File: src/rtl/truth_sweep_pkg.sv
// Shared types and constants for the f4/f5/f6 truth-table sweep sequencer.
// Golden columns are indexed by vector number {w,x,y,z}.
package truth_sweep_pkg;

  typedef enum logic [1:0] {
    ST_IDLE,
    ST_SETTLE,
    ST_SAMPLE,
    ST_DONE
  } state_t;

  localparam int NUM_VEC = 16;
  localparam logic [3:0] LAST_IDX = 4'(NUM_VEC - 1);

  localparam logic [15:0] EXP_F4_DEF = 16'h8888;
  localparam logic [15:0] EXP_F5_DEF = 16'h111F;
  localparam logic [15:0] EXP_F6_DEF = 16'h212E;

  localparam int SETTLE_MIN = 1;
  localparam int SETTLE_MAX = 15;

endpackage

File: src/rtl/truth_sweep_ctrl_settle_timer.sv
// 4-bit down-counter: load takes priority over decrement, holds at zero.
// zero is a pure decode of the count register.
module settle_timer (
  input  logic       clk,
  input  logic       rst,
  input  logic       load,
  input  logic [3:0] load_val,
  input  logic       dec,
  output logic       zero
);

  logic [3:0] cnt;

  always_ff @(posedge clk or posedge rst) begin
    if (rst) begin
      cnt <= '0;
    end else if (load) begin
      cnt <= load_val;
    end else if (dec && (cnt != 4'd0)) begin
      cnt <= cnt - 4'd1;
    end
  end

  assign zero = (cnt == 4'd0);

endmodule

File: src/rtl/truth_sweep_ctrl.sv
// Sweeps all 16 {w,x,y,z} vectors, holds each SETTLE_CYC+1 cycles, samples f4/f5/f6.
// Records truth table, compares against golden columns; done 16*(SETTLE_CYC+1)+1 cycles after start.
module truth_sweep_ctrl
  import truth_sweep_pkg::*;
#(
  parameter int          SETTLE_CYC = 2,
  parameter logic [15:0] EXP_F4     = EXP_F4_DEF,
  parameter logic [15:0] EXP_F5     = EXP_F5_DEF,
  parameter logic [15:0] EXP_F6     = EXP_F6_DEF
) (
  input  logic        clk,
  input  logic        rst,
  input  logic        start,
  input  logic        abort,
  input  logic        f4,
  input  logic        f5,
  input  logic        f6,
  output logic        w,
  output logic        x,
  output logic        y,
  output logic        z,
  output logic        busy,
  output logic        done,
  output logic        pass,
  output logic [4:0]  err_count,
  output logic        fail_valid,
  output logic [3:0]  first_fail_idx,
  output logic [15:0] tt_f4,
  output logic [15:0] tt_f5,
  output logic [15:0] tt_f6
);

  // Out-of-range settle times are clamped rather than wrapping the 4-bit counter.
  localparam int SETTLE_EFF = (SETTLE_CYC < SETTLE_MIN) ? SETTLE_MIN :
                              (SETTLE_CYC > SETTLE_MAX) ? SETTLE_MAX : SETTLE_CYC;
  localparam logic [3:0] SETTLE_LD = 4'(SETTLE_EFF - 1);

  state_t     state_q, state_d;
  logic [3:0] idx;
  logic       timer_load, timer_dec, timer_zero;
  logic       sweep_start, sample_en, abort_go;
  logic       mis;
  logic [4:0] err_nxt;

  settle_timer u_settle_timer (
    .clk      (clk),
    .rst      (rst),
    .load     (timer_load),
    .load_val (SETTLE_LD),
    .dec      (timer_dec),
    .zero     (timer_zero)
  );

  always_ff @(posedge clk or posedge rst) begin
    if (rst) state_q <= ST_IDLE;
    else     state_q <= state_d;
  end

  always_comb begin
    state_d     = state_q;
    timer_load  = 1'b0;
    timer_dec   = 1'b0;
    sweep_start = 1'b0;
    sample_en   = 1'b0;
    abort_go    = 1'b0;
    case (state_q)
      ST_IDLE: begin
        if (start) begin
          sweep_start = 1'b1;
          timer_load  = 1'b1;
          state_d     = ST_SETTLE;
        end
      end
      ST_SETTLE: begin
        if (timer_zero) state_d   = ST_SAMPLE;
        else            timer_dec = 1'b1;
      end
      ST_SAMPLE: begin
        sample_en = 1'b1;
        if (idx == LAST_IDX) begin
          state_d = ST_DONE;
        end else begin
          timer_load = 1'b1;
          state_d    = ST_SETTLE;
        end
      end
      ST_DONE: state_d = ST_IDLE;
      default: state_d = ST_IDLE;
    endcase
    // Abort overrides everything, including the sample of the current cycle.
    if (abort && (state_q != ST_IDLE)) begin
      abort_go   = 1'b1;
      sample_en  = 1'b0;
      timer_load = 1'b0;
      timer_dec  = 1'b0;
      state_d    = ST_IDLE;
    end
  end

  assign mis     = (f4 != EXP_F4[idx]) || (f5 != EXP_F5[idx]) || (f6 != EXP_F6[idx]);
  assign err_nxt = err_count + {4'd0, mis};

  always_ff @(posedge clk or posedge rst) begin
    if (rst) begin
      idx            <= '0;
      err_count      <= '0;
      fail_valid     <= 1'b0;
      first_fail_idx <= '0;
      tt_f4          <= '0;
      tt_f5          <= '0;
      tt_f6          <= '0;
      pass           <= 1'b0;
    end else begin
      if (sweep_start) begin
        idx            <= '0;
        err_count      <= '0;
        fail_valid     <= 1'b0;
        first_fail_idx <= '0;
        tt_f4          <= '0;
        tt_f5          <= '0;
        tt_f6          <= '0;
        pass           <= 1'b0;
      end
      if (sample_en) begin
        tt_f4[idx] <= f4;
        tt_f5[idx] <= f5;
        tt_f6[idx] <= f6;
        if (mis) begin
          err_count <= err_nxt;
          if (!fail_valid) begin
            first_fail_idx <= idx;
            fail_valid     <= 1'b1;
          end
        end
        // pass becomes visible in the DONE cycle, built from the final count.
        if (idx == LAST_IDX) pass <= (err_nxt == 5'd0);
        else                 idx  <= idx + 4'd1;
      end
      if (abort_go || (state_q == ST_DONE)) idx <= '0;
      if (abort_go) pass <= 1'b0;
    end
  end

  assign {w, x, y, z} = idx;
  assign busy = (state_q == ST_SETTLE) || (state_q == ST_SAMPLE);
  assign done = (state_q == ST_DONE) && !abort;

endmodule

File: config.mk
export PLATFORM = asap7
export DESIGN_NAME = truth_sweep_ctrl
export DESIGN_NICKNAME = d
export VERILOG_FILES = /design/src/rtl/truth_sweep_pkg.sv /design/src/rtl/truth_sweep_ctrl_settle_timer.sv /design/src/rtl/truth_sweep_ctrl.sv
export SDC_FILE = /design/constraint.sdc
export NUM_CORES = 1
export LEC_CHECK = 0
export BUFFER_PORTS_ARGS = -buffer_cell BUFx2_ASAP7_75t_R
export CAP_MARGIN = 20
export CORE_MARGIN = 1.5
export CORE_UTILIZATION = 42
export CORNER = TC
export DETAILED_ROUTE_END_ITERATION = 6
export SLEW_MARGIN = 15
export SYNTH_ARGS = -nofsm -noshare
export SYNTH_HDL_FRONTEND = slang
export SYNTH_SLANG_ARGS = --single-unit
File: constraint.sdc
# times in ps, capacitances in fF
create_clock -name clk -period 400 [get_ports clk]
set_input_delay 60 -clock clk [delete_from_list [all_inputs] [get_ports clk]]
set_output_delay 60 -clock clk [all_outputs]
set_load 3 [all_outputs]
## Word level (Yosys, flattened, before mapping)

Memories as Yosys holds them, arrays and structs flattened.
Index checks and enable logic that the tools add are counted.

| storage, ports and cells | value |
|---|---|
| memories kept | 3 |
| input bits | 7 |
| output and inout port bits | 65 |
| bits in read-only memories | 48 |
| register bits after elaboration | 69 |
| word-level logic and storage cells | 94 |

| cells by class | value |
|---|---|
| magnitude comparators | 2 |
| add/sub/neg operators | 3 |
| mux-type cells | 51 |
| eq/ne operators | 9 |
| reductions and logical operators | 16 |

Memories:

| memory | depth | bits a word | rd ports | clocked after Yosys merged registers in | write ports | RTL line | RTL |
|---|---|---|---|---|---|---|---|
| (no name shown) | 16 | 1 | 1 | 0 | 0 | truth_sweep_ctrl.sv:100 | `assign mis = (f4 != EXP_F4[idx]) \|\| (f5 != EXP_F5[idx]) \|\| (f6 != EXP_F6[idx]);` |
| (no name shown) | 16 | 1 | 1 | 0 | 0 | truth_sweep_ctrl.sv:100 |  |
| (no name shown) | 16 | 1 | 1 | 0 | 0 | truth_sweep_ctrl.sv:100 |  |

Operators by type and width:

| kind | number |
|---|---|
| $mux 16 | 6 |
| $bwmux 16 | 3 |
| $mux 4 | 10 |
| $mux 1 | 22 |
| $mux 5 | 3 |
| $mux 2 | 4 |
| $pmux 2 s4 | 1 |
| $ne 3x3->1 const B | 2 |
| $add 5x1->5 | 1 |
| $logic_not 5->1 | 1 |
| $lt 4x5->1 const B | 1 |
| $add 4x1->4 const B | 1 |
| $demux 1 s4 | 1 |
| $eq 2x2->1 const B | 2 |
| $eq 4x4->1 const B | 1 |
| $ge 4x1->1 const B | 1 |
| $logic_and 1x1->1 | 4 |
| $logic_not 4->1 | 1 |
| $logic_or 1x1->1 | 4 |
| $reduce_bool 2->1 | 2 |
| $reduce_bool 4->1 | 1 |
| $sub 4x1->4 const B | 1 |
| $ne 1x1->1 | 3 |
| $eq 2x1->1 const B | 1 |
| other kinds (4) | 4 |

## Depth between registers and ports, before layout

Gate-level depths: netlist of the first run.

| logic depth | value |
|---|---|
| depth in word-level cells | 10 |
| mapped depth | 8 |
| gate-level depth less buffers | 6 |

## Cells and area by module

Synthesis of the first run repeated with hierarchy kept, for this count alone.

| second synthesis, totals | value |
|---|---|
| cells, all modules | 414 |
| area total of the unflattened synthesis | 56.118 µm² |

Modules (own cells, without submodules):

| module | instances | area an instance (µm²) | cells each | sequential area each (µm²) |
|---|---|---|---|---|
| truth_sweep_ctrl | 1 | 52.342 | 387 | 24.640 |
| settle_timer | 1 | 3.776 | 27 | 1.516 |

## Worst setup path after synthesis of the first run

OpenSTA, ideal clock, no wires.

| timing | value |
|---|---|
| path kind | reg2reg |
| from | register idx[0] |
| to | register err_count[2] |
| cell stages (with the launch flop) | 8 |
| path slack | 90.3 ps |
| path buffers | 1 |
| data required time | 391.5 ps |
| arrival time | 301.1 ps |
| path through | DFFASRHQNx1 > AND2x2 > AND3x1 > OR4x1 > AO221x1 > BUFx6f > OA211x2 > AO21x2 |

| between the ends | value |
|---|---|
| cells in the longest elaborated chain, start to end | 8 |

Ends and longest elaborated chain:

| what | RTL line | RTL |
|---|---|---|
| start, declared | truth_sweep_ctrl.sv:39 | `logic [3:0] idx;` |
| start signal, assigned | truth_sweep_ctrl.sv:137 | `else idx <= idx + 4'd1;` |
| $mem_v2 16x1 | -- |  |
| $mux 1 (implied by the code) | truth_sweep_ctrl.sv:100 |  |
| $ne 1x1->1 | truth_sweep_ctrl.sv:100 |  |
| $logic_or 1x1->1 | truth_sweep_ctrl.sv:100 |  |
| $logic_or 1x1->1 * | truth_sweep_ctrl.sv:100 |  |
| $add 5x1->5 | truth_sweep_ctrl.sv:101 | `assign err_nxt = err_count + {4'd0, mis};` |
| $mux 5 * | truth_sweep_ctrl.sv:128 | `if (mis) begin` |
| $mux 5 * | truth_sweep_ctrl.sv:124 | `if (sample_en) begin` |
| end signal, assigned | truth_sweep_ctrl.sv:129 | `err_count <= err_nxt;` |
| end, declared | truth_sweep_ctrl.sv:25 | `output logic [4:0] err_count,` |

Mark *: on every way between the ends. The rest lies on a longest branch, timed or not. The select of a mux whose other input is x is not followed.
A chain may end at the register's enable or synchronous reset.

## Worst setup path after layout of the first run

| timing | value |
|---|---|
| from | register idx[1] |
| to | register err_count[3] |

The elaborated chain is that of the path after synthesis.

==> results of run 1 <==
kinds of logic after synthesis:
kind of cell | count (synthesis) | synth area share, %
other cells | 1 | 0.08073
buf+inv | 112 | 10.82
flops | 69 | 48.28
fa+ha+maj | 1 | 0.2422
xor+xnor | 3 | 0.8881
simple gates | 91 | 15.39
compound gates | 118 | 24.30
how the worst min path moves through the flow:
stage	start	end	cells past startpoint
5_1_grt	f4	tt_f4[15]	2
3_3_place_gp	u_settle_timer.cnt[3]	u_settle_timer.cnt[3]	1
4_1_cts	f4	tt_f4[15]	2
3_5_place_dp	u_settle_timer.cnt[3]	u_settle_timer.cnt[3]	1
6_report	f4	tt_f4[15]	2
2_1_floorplan	u_settle_timer.cnt[3]	u_settle_timer.cnt[3]	1
cells in the final DEF (no fill, tap or decap), drive strengths merged, types with 5 or more instances in the layout:
master / synthesis / routed
NOR2: 12 / 12
TIEHI: 1 / 69
OA21: 41 / 41
AND2: 12 / 12
OR4: 5 / 5
AND4: 11 / 11
BUF: 29 / 95
DFFASRHQN: 69 / 69
AND3: 17 / 17
OR3: 15 / 15
OAI21: 7 / 7
AO21: 23 / 23
NAND2: 12 / 12
AO32: 32 / 32
INV: 83 / 84
cells in the mapped netlist (3+ instances only):
| cell | count | share of area, % |
|---|---|---|
| AND2x2 | 12 | 1.9 |
| AND3x1 | 17 | 2.7 |
| AND4x1 | 11 | 2.1 |
| AO21x1 | 22 | 3.6 |
| AO221x1 | 3 | 0.81 |
| AO32x1 | 32 | 6.9 |
| AOI21x1 | 3 | 0.65 |
| BUFx2 | 28 | 3.8 |
| DFFASRHQNx1 | 69 | 48 |
| INVx1 | 81 | 6.5 |
| NAND2x1 | 12 | 1.9 |
| NOR2x1 | 12 | 1.9 |
| OA21x2 | 41 | 7.7 |
| OAI21x1 | 7 | 1.5 |
| OR3x1 | 15 | 2.4 |
| OR4x1 | 5 | 0.94 |
| OR5x1 | 3 | 0.65 |
area by class of cell:
| type | instances | area [um2] | area share [%] |
|---|---|---|---|
| sequential | 69 | 26.16 | 40.20 |
| clock inverter | 1 | 0.08748 | 0.1344 |
| tap | 82 | 2.391 | 3.675 |
| tie | 69 | 3.018 | 4.638 |
| inverter | 83 | 3.689 | 5.669 |
| clock buffer | 13 | 1.414 | 2.173 |
| multi-input combinational | 213 | 22.12 | 33.99 |
| timing repair buffer | 82 | 6.197 | 9.523 |
flip-flops by register name, summed over array words and instances, names as in the netlist:
signal              cells
fail_valid              1
state_q                 2
tt_f5                  16
u_settle_timer.cnt      4
tt_f4                  16
err_count               5
pass                    1
idx                     4
first_fail_idx          4
tt_f6                  16
critical path, stage by stage (launching register included):
cell and delay [ps]:
DFFASRHQNx1 95, INVx1 50, AO211x2 37, AO31x2 23, AO221x1 59, AND5x1 51, AO211x2 25
layer usage:
layer	global-route usage [%]	vias up	part of all wire [%]
M7	0	-	0
M6	0	0	0
M1	-	1546	-
M5	2.753	0	3.5
M2	16.25	2326	39
M3	14.27	272	49
M4	2.786	56	9.3
metrics by stage:
stage	std cells	total power, mW	hold slack (ps)
floorplan	463	0.2711	59.37
global placement	598	0.2934	61.43
detailed placement	598	0.2945	62.18
CTS	612	0.4256	22.26
global route	612	0.4408	21.27
finish	612	0.4244	25.40
power by group through the flow:
stage	Sequential [mW]	Clock, mW	Combinational, mW
global placement	0.156	0	0.138
floorplan	0.150	0	0.121
detailed placement	0.157	0	0.138
CTS	0.153	0.134	0.139
global route	0.154	0.141	0.146
finish	0.153	0.133	0.139
==> results.ini, run 1 <==
[floorplanning]
start_util_pct = 43.16
ios = 72
core_area_um2 = 125.5
dieArea_um2 = 206.1
num_rows = 41
die_w_um = 14.36
die_h_um = 14.36

[sta]
clock_skew_ps = 4.896
tightestPinTransition_ps = 201.3
min_period_over_period_pct = 89.82
period_minus_slack_ps = 359.3
totalNegativeSetupSlack_ps = 0
final_max_slew_viol_count = 0
timing.final.ws_setup_ps = 40.73
hold_viol = 0
fmax_mhz = 2783
max_slew_margin_pct = 37.10
finalSetupViolations = 0
rsz0062_at_grt = false

[layout]
final_cell_area_um2 = 65.07
postLayoutCoreUtil_pct = 51.84
final_nets = 534
diodes = 0
layout-drive-gt1-share_pct = 30.94
fillers = 740
area_delta_synth_final_pct = 20.10

[power]
p_seq_share_pct = 36.0
p_switching_mw = 0.1758
clkPwrFrac_pct = 31.4
p_sw_share_pct = 41.42
vdd_drop_max_v = 0.002870
pwr-share-comb_pct = 32.6
power.density_mw_per_mm2 = 6521
p_leak_nw = 51.01
p_int_mw = 0.2485

[worst_setup_path]
r2r_start = idx[1]
critPathKind = reg2reg
critPathCaptureType = flop
r2r_cells = 6
endpoint = err_count[3]
required_ps = 446
critPathLaunch = idx[1]
r2r_setup_slack_ps = 41
critPathArrivalTime_ps = 405
reg2reg_to = err_count[3]
start_kind = flop
crit_fanout = 12

[place]
place_area_um2 = 63.57
gp_congestion = 0.5517
hpwl_um = 874.8
place_ws_ps = 46.85
port_buffers = 71

[clock_network]
postCtsSetupBuffers = 0
clk_pin_slew_ps = 23
clkSinkCount = 69
cts_buffer_depth = 2
htree_levels = 3
clock_latency_ps = 64
cts_tree = built
cts-root-buf = BUFx4
postCtsHoldBufs = 0
cts_resized = 0
cts_buffers = 9

[synthesis]
async_reset_ff_share_pct = 100.0
synthFlopType = DFFASRHQNx1
yosysUniqueCellTypes = 33
ys_seq_elements = 69
syn_avg_cell_area_um2 = 0.1372
synth_warnings = 1
syn_area_um2 = 54.18
netlist_instances = 395
yosysSeqAreaShare_pct = 48.28

[flow_run]
max-cap-violations = 0

[route]
vias_per_cell = 6.863
drtIter0Drc = 171
drtAntennaViolNets = 0
route.m3.wl_um = 609
drc_errors = 0
num_vias = 4200
route.layer.m2.wl_um = 483
routed_wl_um = 1254
m4_length_um = 117
first_pass_iters = 4
wl_per_cell_um = 2.049

[worst_hold_path]
hp-class = in2reg

[global_routing]
grt_first_pass_wirelength_um = 1952
grt.overflow.total = 0
track_usage_pct = 7.336
grt_max_degree = 42
grt_pass1_vias = 3783

[outcome]
status = complete, no violations

(Power assumes the default switching activity.)
==> run 2: changes to the inputs <==
- CORE_UTILIZATION: 42 -> 50
- PLACE_DENSITY: unset -> 0.74
- clock period: 400 -> 340 ps (I/O delays scaled with it)
==> run 2 against run 1 <==
  * Sequential cell count is the same
  * Final cell count grew 1.6%
  * Wire length shrank 3.8%
  * Via count grew 0.79%
  * Critical endpoint is now first_fail_idx[1]
  * Fmax grew 9.1%
  * Clock skew grew 1.6 ps
  * Combinational power grew 27%
  * Hold slack lost 14 ps
==> results.ini, run 2 (synthesized netlist as in run 1, its figures left out) <==
[route]
first_pass_iters = 4  ; unchanged
vias_per_cell = 6.805  ; -0.83%
routed_wl_um = 1206  ; -3.8%
route.m3.wl_um = 613  ; +0.66%
wl_per_cell_um = 1.939  ; -5.4%
m4_length_um = 127  ; +8.5%
num_vias = 4233  ; +0.79%
drtAntennaViolNets = 0  ; unchanged
drtIter0Drc = 120  ; -30%
route.layer.m2.wl_um = 424  ; -12%
drc_errors = 0  ; unchanged
top_layer = M5

[worst_hold_path]
hp-class = in2async

[worst_setup_path]
path_delay_family = compound AO/OA/AOI/OAI gates
crit_fanout = 12  ; unchanged
r2r_setup_slack_ps = 11  ; -30 ps
start_kind = flop
slowest_stage = DFFASRHQNx1
critPathCaptureType = flop
crit_top_cell = BUFx3
max_stage_delay_ps = 68  ; -27 ps
reg2reg_to = first_fail_idx[1]
r2r_start = idx[2]
crit_buf_inv = 3  ; +2
critPathKind = reg2reg
critPathLaunch = idx[2]
endpoint = first_fail_idx[1]
required_ps = 398  ; -48 ps
r2r_cells = 8  ; +2
critPathArrivalTime_ps = 387  ; -18 ps
cp_cell_sequence = BUFx3, INVx2, OA211x2, OR4x1, AO221x1, BUFx3, AND4x1, AO21x1
worstSetupPathDepth = 8  ; +2

[place]
dp.cells = 603  ; +0.84%
port_buffers = 71  ; unchanged
gp_congestion = 0.5873  ; +6.5%
hpwl_um = 863.1  ; -1.3%

[layout]
layout-drive-gt1-share_pct = 32.97  ; +2.0 points
area_delta_synth_final_pct = 22.23
multi_input_area_um2 = 22.12  ; unchanged
seq_area_um2 = 26.16  ; unchanged
final_nets = 548  ; +2.6%
layout.cells.non_filler = 622  ; +1.6%
final_cell_mix = BUFx2 (82), INVx1 (80), DFFASRHQNx1 (69), TIEHIx1 (69), OA21x2 (41)
reg_top3 = tt_f4 (16), tt_f5 (16), tt_f6 (16)
fillers = 593  ; -20%
diodes = 0  ; unchanged
mostFrequentLayoutCell = BUFx2

[clock_network]
cts_tree = built
cts_resized = 0  ; unchanged
cts_buffers = 9  ; unchanged
postCtsSetupBuffers = 0  ; unchanged
cts_buffer_depth = 2  ; unchanged
postCtsHoldBufs = 0  ; unchanged
cts-root-buf = BUFx2
htree_levels = 3  ; unchanged
clk_pin_slew_ps = 35  ; +12 ps
clkSinkCount = 69  ; unchanged
clock_latency_ps = 64  ; about the same

[power]
vdd_drop_max_v = 0.003275  ; +14%
p_leak_nw = 53.70  ; +5.3%
power.density_mw_per_mm2 = 7626  ; +17%
p_sw_share_pct = 41.57  ; +0.15 points
total_power_mw = 0.5050  ; +19%
clkPwrFrac_pct = 30.2  ; -1.2 points
p_switching_mw = 0.2099  ; +19%
p_seq_share_pct = 34.9  ; -1.1 points
pwr-share-comb_pct = 35.0  ; +2.4 points
p_int_mw = 0.2950  ; +19%

[sta]
hold_ws_ps = 11.66  ; -13.74 ps
max_slew_margin_pct = 53.44  ; +16 points
tightestPinTransition_ps = 149.0  ; -52.31 ps
hold_viol = 0  ; unchanged
fmax_mhz = 3038  ; +9.1%
min_period_over_period_pct = 96.82  ; +7.0 points
clock_skew_ps = 6.455  ; +1.560 ps
period_minus_slack_ps = 329.2  ; -30.09 ps
finalSetupViolations = 0  ; unchanged
totalNegativeSetupSlack_ps = 0  ; unchanged
final_max_slew_viol_count = 0  ; unchanged

[floorplanning]
core_area_um2 = 106.4  ; -15%
num_rows = 38  ; -7.3%
start_util_pct = 50.93  ; +7.8 points
die_w_um = 13.41  ; -6.6%
die_h_um = 13.41  ; -6.6%
ios = 72  ; unchanged
dieArea_um2 = 179.8  ; -13%

[global_routing]
grt_max_degree = 70  ; +67%
grt_first_pass_wirelength_um = 1943  ; -0.46%
track_usage_pct = 8.242  ; +0.91 points
grt_pass1_vias = 3934  ; +4.0%
grt.overflow.total = 0  ; unchanged

[flow_run]
max-cap-violations = 0  ; unchanged

[outcome]
status = complete, no violations

-- run 2: cell types whose count changed in the layout (fill, tap and decap cells not counted), sizes merged --
cell  change
INV       +1
BUF      +15
-- run 2: cell type report --
cell class | count | share of cell area, %
flip-flops and latches | 69 | 39.50
multi-input cells | 213 | 33.40
repair buffers | 96 | 11.29
inverters | 83 | 5.570
tie cells | 69 | 4.557
well taps | 76 | 3.347
clock buffers | 14 | 2.092
clock inverters | 2 | 0.2422
-- run 2: power by group through the flow --
stage          combinational [mW]  sequential (mW)  clock [mW]
3_5_place_dp                0.170            0.183           0
2_1_floorplan               0.143            0.176           0
4_1_cts                     0.170            0.178       0.153
3_3_place_gp                0.168            0.182           0
6_report                    0.177            0.176       0.152
5_1_grt                     0.185            0.177       0.161
-- run 2: worst min-delay path by stage --
stage / startpoint / end
final: rst / tt_f4[0]
after global routing: start / state_q[1]
after floorplan: u_settle_timer.cnt[3] / u_settle_timer.cnt[3]
after detailed placement: u_settle_timer.cnt[3] / u_settle_timer.cnt[3]
after global placement: u_settle_timer.cnt[3] / u_settle_timer.cnt[3]
after CTS: start / state_q[1]
-- run 2: worst reg2reg max path, stage by stage, from the launching register on --
cell and delay, ps:
DFFASRHQNx1 68, BUFx3 34, INVx2 21, OA211x2 35, OR4x1 42, AO221x1 50, BUFx3 32, AND4x1 19
AO21x1 22
-- run 2: through the flow --
stage | instance area, um2 | worst slack (ps) | util, %
after global placement | 64.36 | 24.84 | 60.50
after CTS | 65.90 | 11.94 | 61.95
after floorplan | 57.15 | 30.34 | -
final | 66.22 | 10.82 | 62.25
after detailed placement | 64.36 | 19.71 | 60.50
after global routing | 66.22 | -0.07433 | 62.25
-- run 2: routing by layer --
layer  vias to the layer above  GRT usage [%]
M2                        2285          18.05
M7                           -              0
M6                           0              0
M5                           0          2.768
M4                          58          2.494
M3                         314          16.95
M1                        1576              -
==> run 3: changes to the inputs <==
- CORE_UTILIZATION: 50 -> 38
- PLACE_DENSITY: 0.74 -> unset
==> run 3 against run 2 <==
  * Via count about the same
  * Global-route usage is 1.3 points lower
  * Combinational power is essentially flat
  * Critical path type unchanged
  * Setup slack improved by 9.5 ps
  * Critical path depth decreased by 2
  * Non-clock buffer count shrank 5
  * Sequential power hardly changed
  * Sequential cell count unchanged
  * Register-to-register slack better by 9 ps
  * Highest routed layer unchanged
  * Power grew 8.7%
==> results.ini, run 3 (synthesized netlist as in run 1, its figures left out) <==
[sta]
tightestPinTransition_ps = 127.7  ; -21.26 ps
fmax_mhz = 3128  ; +3.0%
period_minus_slack_ps = 319.7  ; -9.452 ps
finalSetupViolations = 0  ; unchanged
hold_viol = 0  ; unchanged
max_slew_margin_pct = 60.09  ; +6.6 points
hold_ws_ps = 12.02  ; +0.3587 ps
totalNegativeSetupSlack_ps = 0  ; unchanged
clock_skew_ps = 4.357  ; -2.098 ps
min_period_over_period_pct = 94.04  ; -2.8 points
final_max_slew_viol_count = 0  ; unchanged
rsz0062_at_grt = false

[power]
p_leak_nw = 54.19  ; +0.92%
power.density_mw_per_mm2 = 8219  ; +7.8%
vdd_drop_max_v = 0.004059  ; +24%

[layout]
layout.cells.non_filler = 627  ; +0.80%
mostFrequentLayoutCell = INVx1
final_nets = 543  ; -0.91%
seq_area_um2 = 26.16  ; unchanged
area_delta_synth_final_pct = 23.28
reg_top3 = tt_f4 (16), tt_f5 (16), tt_f6 (16)
multi_input_area_um2 = 22.13  ; about the same
final_cell_area_um2 = 66.79  ; +0.86%
postLayoutCoreUtil_pct = 48.42  ; -14 points
fillers = 767  ; +29%
diodes = 0  ; unchanged
layout-drive-gt1-share_pct = 32.53  ; -0.43 points
final_cell_mix = INVx1 (80), BUFx2 (71), DFFASRHQNx1 (69), TIEHIx1 (69), OA21x2 (41)

[worst_setup_path]
cp_cell_sequence = INVx1, AO211x2, AO31x2, AO221x2, AND5x1, AO211x2
crit_fanout = 12  ; unchanged
path_delay_family = compound AO/OA/AOI/OAI gates
max_stage_delay_ps = 81  ; +13 ps
start_kind = flop
slowest_stage = DFFASRHQNx1
r2r_setup_slack_ps = 20  ; +9 ps
critPathCaptureType = flop
crit_buf_inv = 1  ; -2
required_ps = 385  ; -13 ps
critPathKind = reg2reg
crit_top_cell = AO211x2
critPathArrivalTime_ps = 365  ; -22 ps

[route]
num_vias = 4229  ; -0.094%
vias_per_cell = 6.745  ; -0.89%
drtIter0Drc = 137  ; +14%
drtAntennaViolNets = 0  ; unchanged
wl_per_cell_um = 2.037  ; +5.0%
first_pass_iters = 3  ; -1
drc_errors = 0  ; unchanged
routed_wl_um = 1277  ; +5.9%

[floorplanning]
core_area_um2 = 137.9  ; +30%
start_util_pct = 39.28  ; -12 points
dieArea_um2 = 223.2  ; +24%
ios = 72  ; unchanged
num_rows = 43  ; +13%
die_h_um = 14.94  ; +11%
die_w_um = 14.94  ; +11%

[place]
port_buffers = 71  ; unchanged
place_area_um2 = 64.36  ; unchanged
dp.cells = 609  ; +1.0%
gp_congestion = 0.5189  ; -12%
hpwl_um = 909.9  ; +5.4%

[global_routing]
track_usage_pct = 6.983  ; -1.3 points
grt.overflow.total = 0  ; unchanged
grt_pass1_vias = 3835  ; -2.5%
grt_first_pass_wirelength_um = 1994  ; +2.6%
grt_max_degree = 44  ; -37%

[clock_network]
postCtsHoldBufs = 0  ; unchanged
clk_pin_slew_ps = 22  ; -13 ps
htree_levels = 3  ; unchanged
cts_buffer_depth = 2  ; unchanged
cts_tree = built
cts-root-buf = BUFx4
cts_buffers = 9  ; unchanged
clkSinkCount = 69  ; unchanged
clock_latency_ps = 63  ; about the same

[outcome]
status = complete, no violations

[flow_run]
max-cap-violations = 0  ; unchanged

[worst_hold_path]
hp-class = in2async

run 3: changes by cell type in the layout (fill, tap and decap cells not counted), sizes merged:
cell,before,now
BUF,110,106
INV,85,84
run 3: final cells by class:
type | count | share of cell area, %
tie | 69 | 4.519
timing repair buffer | 91 | 10.72
tap | 86 | 3.755
clock inverter | 1 | 0.1091
multi-input combinational | 213 | 33.14
clock buffer | 15 | 3.078
inverter | 83 | 5.523
sequential | 69 | 39.16
run 3: through the flow:
step                      total power [mW]  setup slack, ps
after global routing                0.5716            10.72
after CTS                           0.5495            2.836
after detailed placement            0.3519            6.485
after floorplan                     0.3190            30.34
final                               0.5490            20.27
after global placement              0.3499            10.49
run 3: repair_timing:
action,CTS,global route
setup buffers,0,2
setup endpoints to repair,0,3
gates resized for setup,0,1
run 3: routing by layer:
layer	wire (um)	GRT usage (%)	up-vias	share of wire [%]
M1	-	-	1566	-
M3	639	13.81	266	50
M6	0	0	0	0
M4	112	2.010	53	8.8
M5	46	2.753	0	3.6
M2	478	15.56	2344	37
M7	0	0	-	0
run 3: final timing paths:
path | start | to | cells past startpoint
worst max-delay path | idx[3] | err_count[3] | 6
worst min-delay path | rst | tt_f6[15] | 2
worst max register to register | idx[3] | err_count[3] | 6
worst min register to register | u_settle_timer.cnt[3] | u_settle_timer.cnt[3] | 1
max in group asynchronous | rst | tt_f4[6] | 3
min in group clk | f6 | tt_f6[15] | 2
run 3: where the power goes:
group	internal, mW	total (mW)	leakage, nW	switching, mW
sequential	0.159	0.176	9.80	0.0174
combinational	0.0649	0.174	41.6	0.109
clock	0.115	0.199	2.79	0.0843
total	0.338	0.549	54.2	0.210
